### config.mk
export PLATFORM = asap7
export DESIGN_NAME = flight_attendant_call_arbiter
export DESIGN_NICKNAME = d
export VERILOG_FILES = /design/src/rtl/flight_attendant_call_arbiter.sv
export SDC_FILE = /design/constraint.sdc
export NUM_CORES = 1
export LEC_CHECK = 0
export BUFFER_PORTS_ARGS = -buffer_cell BUFx2_ASAP7_75t_R
export CORE_ASPECT_RATIO = 0.75
export CORE_UTILIZATION = 50
export CORNER = TC
export DETAILED_ROUTE_END_ITERATION = 8
export PLACE_DENSITY = 0.85
export SETUP_SLACK_MARGIN = 15.0
export SYNTH_ARGS = -nofsm -noshare
export SYNTH_HDL_FRONTEND = slang
export SYNTH_SLANG_ARGS = --single-unit
### constraint.sdc
# times in ps, capacitances in fF
create_clock -name clk -period 360 [get_ports clk]
set_input_delay 72 -clock clk [delete_from_list [all_inputs] [get_ports clk]]
set_output_delay 72 -clock clk [all_outputs]
set_load 2 [all_outputs]
### src/rtl/flight_attendant_call_arbiter.sv
// Cabin call controller: per-seat call lights plus a round-robin dispatcher to one attendant.
// Optional offer-timeout escalation is built only when CALL_ESCALATE_EN is defined.
module flight_attendant_call_arbiter #(
    parameter int NUM_SEATS  = 8,
    parameter int IDX_W      = 3,
    parameter int ESC_CYCLES = 1000
) (
    input  logic                 clk,
    input  logic                 rst_n,
    input  logic [NUM_SEATS-1:0] call_button,
    input  logic [NUM_SEATS-1:0] cancel_button,
    input  logic                 attendant_ready,
    input  logic                 attendant_done,
    output logic [NUM_SEATS-1:0] seat_light,
    output logic                 dispatch_valid,
    output logic [IDX_W-1:0]     dispatch_seat,
    output logic                 busy,
    output logic                 escalate
);

    localparam int SEL_W = $clog2(NUM_SEATS);

    if (NUM_SEATS < 2 || (1 << IDX_W) < NUM_SEATS || ESC_CYCLES < 1) begin : g_param_check
        $error("flight_attendant_call_arbiter: illegal parameter combination");
    end

    typedef enum logic [1:0] {IDLE = 2'd0, OFFER = 2'd1, SERVICE = 2'd2} state_t;

    state_t               state_q, state_d;
    logic [NUM_SEATS-1:0] light_q, light_d;
    logic [IDX_W-1:0]     last_grant_q, last_grant_d;
    logic [IDX_W-1:0]     seat_q, seat_d;
    logic                 valid_q, valid_d;
    logic                 busy_q, busy_d;
    logic                 pick_found;
    logic [IDX_W-1:0]     pick_idx;
    logic                 transfer;
    logic                 offer_cancel;

    assign transfer     = (state_q == OFFER) && attendant_ready;
    assign offer_cancel = (state_q == OFFER) && !attendant_ready && !light_d[SEL_W'(seat_q)];

    // The seat being handed over or in service is pinned on; everyone else latches normally.
    for (genvar gi = 0; gi < NUM_SEATS; gi++) begin : g_seat
        logic served;
        assign served = (seat_q == IDX_W'(gi)) && ((state_q == SERVICE) || transfer);
        assign light_d[gi] = served
            ? ((state_q == SERVICE && attendant_done) ? call_button[gi] : 1'b1)
            : (call_button[gi] | (~cancel_button[gi] & light_q[gi]));
    end

    always_comb begin
        int cand;
        pick_found = 1'b0;
        pick_idx   = '0;
        cand       = 0;
        for (int k = 1; k <= NUM_SEATS; k++) begin
            cand = (int'(last_grant_q) + k) % NUM_SEATS;
            if (!pick_found && light_q[SEL_W'(cand)]) begin
                pick_found = 1'b1;
                pick_idx   = IDX_W'(cand);
            end
        end
    end

    always_ff @(posedge clk or negedge rst_n) begin
        if (!rst_n) begin
            state_q      <= IDLE;
            light_q      <= '0;
            last_grant_q <= IDX_W'(NUM_SEATS - 1);
            seat_q       <= '0;
            valid_q      <= 1'b0;
            busy_q       <= 1'b0;
        end else begin
            state_q      <= state_d;
            light_q      <= light_d;
            last_grant_q <= last_grant_d;
            seat_q       <= seat_d;
            valid_q      <= valid_d;
            busy_q       <= busy_d;
        end
    end

    always_comb begin
        state_d = state_q;
        case (state_q)
            IDLE:    if (pick_found) state_d = OFFER;
            OFFER: begin
                if (attendant_ready)   state_d = SERVICE;
                else if (offer_cancel) state_d = IDLE;
            end
            SERVICE: if (attendant_done) state_d = IDLE;
            default: state_d = IDLE;
        endcase
    end

    always_comb begin
        seat_d       = seat_q;
        valid_d      = valid_q;
        busy_d       = busy_q;
        last_grant_d = last_grant_q;
        case (state_q)
            IDLE: begin
                if (pick_found) begin
                    seat_d  = pick_idx;
                    valid_d = 1'b1;
                end
            end
            OFFER: begin
                if (attendant_ready) begin
                    valid_d = 1'b0;
                    busy_d  = 1'b1;
                end else if (offer_cancel) begin
                    valid_d = 1'b0;
                end
            end
            SERVICE: begin
                if (attendant_done) begin
                    busy_d       = 1'b0;
                    last_grant_d = seat_q;
                end
            end
            default: begin
                valid_d = 1'b0;
                busy_d  = 1'b0;
            end
        endcase
    end

    assign seat_light     = light_q;
    assign dispatch_valid = valid_q;
    assign dispatch_seat  = seat_q;
    assign busy           = busy_q;

`ifdef CALL_ESCALATE_EN
    localparam int CNT_W = $clog2(ESC_CYCLES + 1);

    logic [CNT_W-1:0] esc_cnt_q, esc_cnt_d;
    logic             escalate_q, escalate_d;

    // OFFER is only entered from IDLE, so holding the count at zero there clears it on entry.
    always_comb begin
        esc_cnt_d  = esc_cnt_q;
        escalate_d = 1'b0;
        if (state_q == IDLE) begin
            esc_cnt_d = '0;
        end else if (state_q == OFFER && state_d == OFFER) begin
            if (esc_cnt_q != CNT_W'(ESC_CYCLES)) esc_cnt_d = esc_cnt_q + 1'b1;
            escalate_d = (esc_cnt_d == CNT_W'(ESC_CYCLES));
        end
    end

    always_ff @(posedge clk or negedge rst_n) begin
        if (!rst_n) begin
            esc_cnt_q  <= '0;
            escalate_q <= 1'b0;
        end else begin
            esc_cnt_q  <= esc_cnt_d;
            escalate_q <= escalate_d;
        end
    end

    assign escalate = escalate_q;
`else
    assign escalate = 1'b0;
`endif

endmodule

==> run_results.csv <==
group,metric,value,unit
timing,rsz0062_at_grt,"true",
final_layout,final_common_cell,"BUFx2",
global_route,grt_pass1_vias,2373,
critical_path,cp.required,391,ps
floorplanning,die_h,8.79,µm
global_route,grt_util_all_layers,9.08,%
timing,finalMaxSlewViolations,0,
drt,avgRoutedWirePerCell,2.00,µm
drt,viasPerCell,7.55,
synthesis,syn_area_per_cell,0.126,µm²
clock_network,cts.htree.levels,1,
final_layout,final_cell_mix,"BUFx2, NAND2x1, INVx1",
floorplanning,rows,24,
pwr,power.density,23500,nW/µm²
drt,highest_layer,"M5",
final_layout,fillers,297,
global_route,grt_start_max_net_pins,19,
clock_network,clk_pin_slew,31,ps
critical_path,crit_path_max_fanout,15,
floorplanning,fp.dieW,11.1,µm
global_route,grt_pass1_wl,1140,µm
synthesis,synth_top_area_share,22.2,%
drt,drt-m2-wl,254,µm
final_layout,antenna-diode-count,0,
timing,post-route-period-util,101,%
timing,hold_ws,30.7,ps
critical_path,startpoint_type,"register",
critical_path,worstSetupPathType,"register to register",
drt,drtPass1Iterations,4,
floorplanning,core,58.4,µm²
synthesis,synthDistinctLibCells,40,
clock_network,cts-root-buf,"BUFx2",
drt,initialDrtViolationCount,93,
final_layout,postLayoutCoreUtil,62.9,%
drt,route.m4.wl,111,µm
drt,drcViolationCount,0,
timing,worst_slew_pin_slew,92.5,ps
synthesis,synthFlopType,"DFFASRHQNx1",
synthesis,yosys.area.top_type,"DFFASRHQNx1",
critical_path,crit_start,"last_grant_q[1]",
run,maxCapViolations,0,
timing,finalSetupViolations,3,
synthesis,ys_top_cells_by_area,"DFFASRHQNx1, OA211x2, NAND2x1, OR3x1, AOI221x1",
critical_path,r2r_end,"dispatch_seat[2]",
synthesis,ys_ff_latch,18,
timing,period_minus_slack,365,ps
timing,clock-skew-final,3.72,ps
synthesis,async_reset_ff_share,100,%
drt,antenna_left,0,
synthesis,syn-cell-area,30.7,µm²
drt,vias,2682,
placement,io_buffer_count,32,
critical_path,cp-end-kind,"register",
drt,wl_m3,325,µm
clock_network,ctsHoldBuffers,0,
floorplanning,initial_core_util,52.6,%
final_layout,syn2layout_area_growth,19.6,%
final_layout,drive_above_1_share,43.0,%
timing,finalHoldViolCount,0,
synthesis,syn-instance-count,244,
timing,fmax,2.74,GHz
timing,layout_setup_ws,-4.90,ps
outcome,violations,"negative setup slack",
placement,gp_congestion,0.575,
clock_network,cts_sinks,18,
critical_path,crit-reg2reg-launch,"last_grant_q[1]",
placement,dp_hpwl,585,µm
pwr,ir_worst_vdd,5.56,mV
synthesis,ys_seq_area_share,22.2,%
hold_path,hold_path_class,"input pin to async pin",
clock_network,clockBufferDepth,2,
outcome,outcome,"finished with violations",
critical_path,cp.arrival,396,ps
timing,max-slew-margin-rel,71.1,%
floorplanning,ioPinCount,34,
synthesis,synth_warnings,1,
critical_path,r2r_cells,8,
clock_network,cts-buffers-inserted,3,
floorplanning,die_area,97.2,µm²
critical_path,timing.reg2reg.setup_slack,-5,ps
drt,wl,709,µm
global_route,gr-total-overflow,0,
clock_network,cts_tree,"built",
pwr,leakagePower,26.0,nW
final_layout,nets,329,
clock_network,clk_latency,46,ps
==> synthesized netlist by cell type (all sizes together) (8+ instances only) <==
library cell / number
INV: 26
OA211: 19
OR3: 20
AOI221: 8
NAND2: 28
AO21: 8
OA21: 8
OR2: 8
AND2: 12
AND3: 9
BUF: 15
NOR2: 10
DFFASRHQN: 18
==> worst max-delay path by stage <==
stage / end / slack, ps / cells past startpoint
6_report: dispatch_seat[2] / -5 / 8
5_1_grt: dispatch_seat[2] / -11 / 8
4_1_cts: dispatch_seat[2] / -2 / 8
3_5_place_dp: dispatch_seat[2] / -6 / 8
3_3_place_gp: dispatch_seat[2] / -0.7 / 8
2_1_floorplan: dispatch_seat[2] / 8 / 9
==> critical path: stages, from the launching register on <==
cell and delay (ps):
DFFASRHQNx1 71, BUFx10 36, OR2x6 29, XNOR2x2 28, OR3x2 43, AOI22x1 36
AND5x2 49, OR2x6 27, OA31x2 27
==> cell families (layout without fill, tap and decap cells) <==
logic type      count (synthesis)  count (layout)  synth area share, %
compound gates                 74              74                 32.9
xor+xnor                        7               7                 3.70
simple gates                  102             102                 32.1
other cells                     2              19                0.284
buf+inv                        41              87                 8.77
flops                          18              18                 22.2
==> state kept, by name (all words and copies together) (netlist names) <==
name / cells
busy: 1
last_grant_q: 3
dispatch_valid: 1
seat_light: 8
dispatch_seat: 3
state_q: 2
==> routing by layer <==
metal,up-vias,GRT usage (%)
M7,-,0
M6,0,0
M5,0,1.71
M4,21,3.49
M3,223,16.7
M2,1436,22.3
M1,1002,-
==> through the flow <==
step	std cells	setup WS, ps	TNS, ps	total power, mW	instance area [µm²]
global placement	350	-0.746	-0.746	0.802	36.1
CTS	355	-2.45	-2.45	0.852	36.7
global route	355	-10.7	-30.3	0.894	36.8
detailed placement	350	-5.68	-6.77	0.811	36.1
finish	355	-4.90	-7.17	0.863	36.8
floorplan	261	7.93	0	0.698	31.5
==> report_power, final <==
group | total (mW) | internal (mW) | switching [mW]
Combinational | 0.726 | 0.345 | 0.380
Sequential | 0.110 | 0.0892 | 0.0212
Clock | 0.0271 | 0.00873 | 0.0184
==> what timing repair did <==
item / 4_1_cts / 5_1_grt
pin swaps: 1 / 1
setup buffers: 1 / 0
gates cloned: 1 / 0
gates resized for setup: 3 / 2
setup endpoints to repair: 5 / 5
==> layout make-up <==
cell class / instances / area, µm² / area share, %
clock buffers: 3 / 0.219 / 0.595
inverters: 26 / 1.17 / 3.17
multi-input cells: 183 / 21.3 / 57.8
flip-flops and latches: 18 / 6.82 / 18.5
well taps: 48 / 1.40 / 3.80
tie cells: 19 / 0.831 / 2.26
repair buffers: 58 / 5.09 / 13.8
Note: power is estimated with default switching activity, not from simulation.
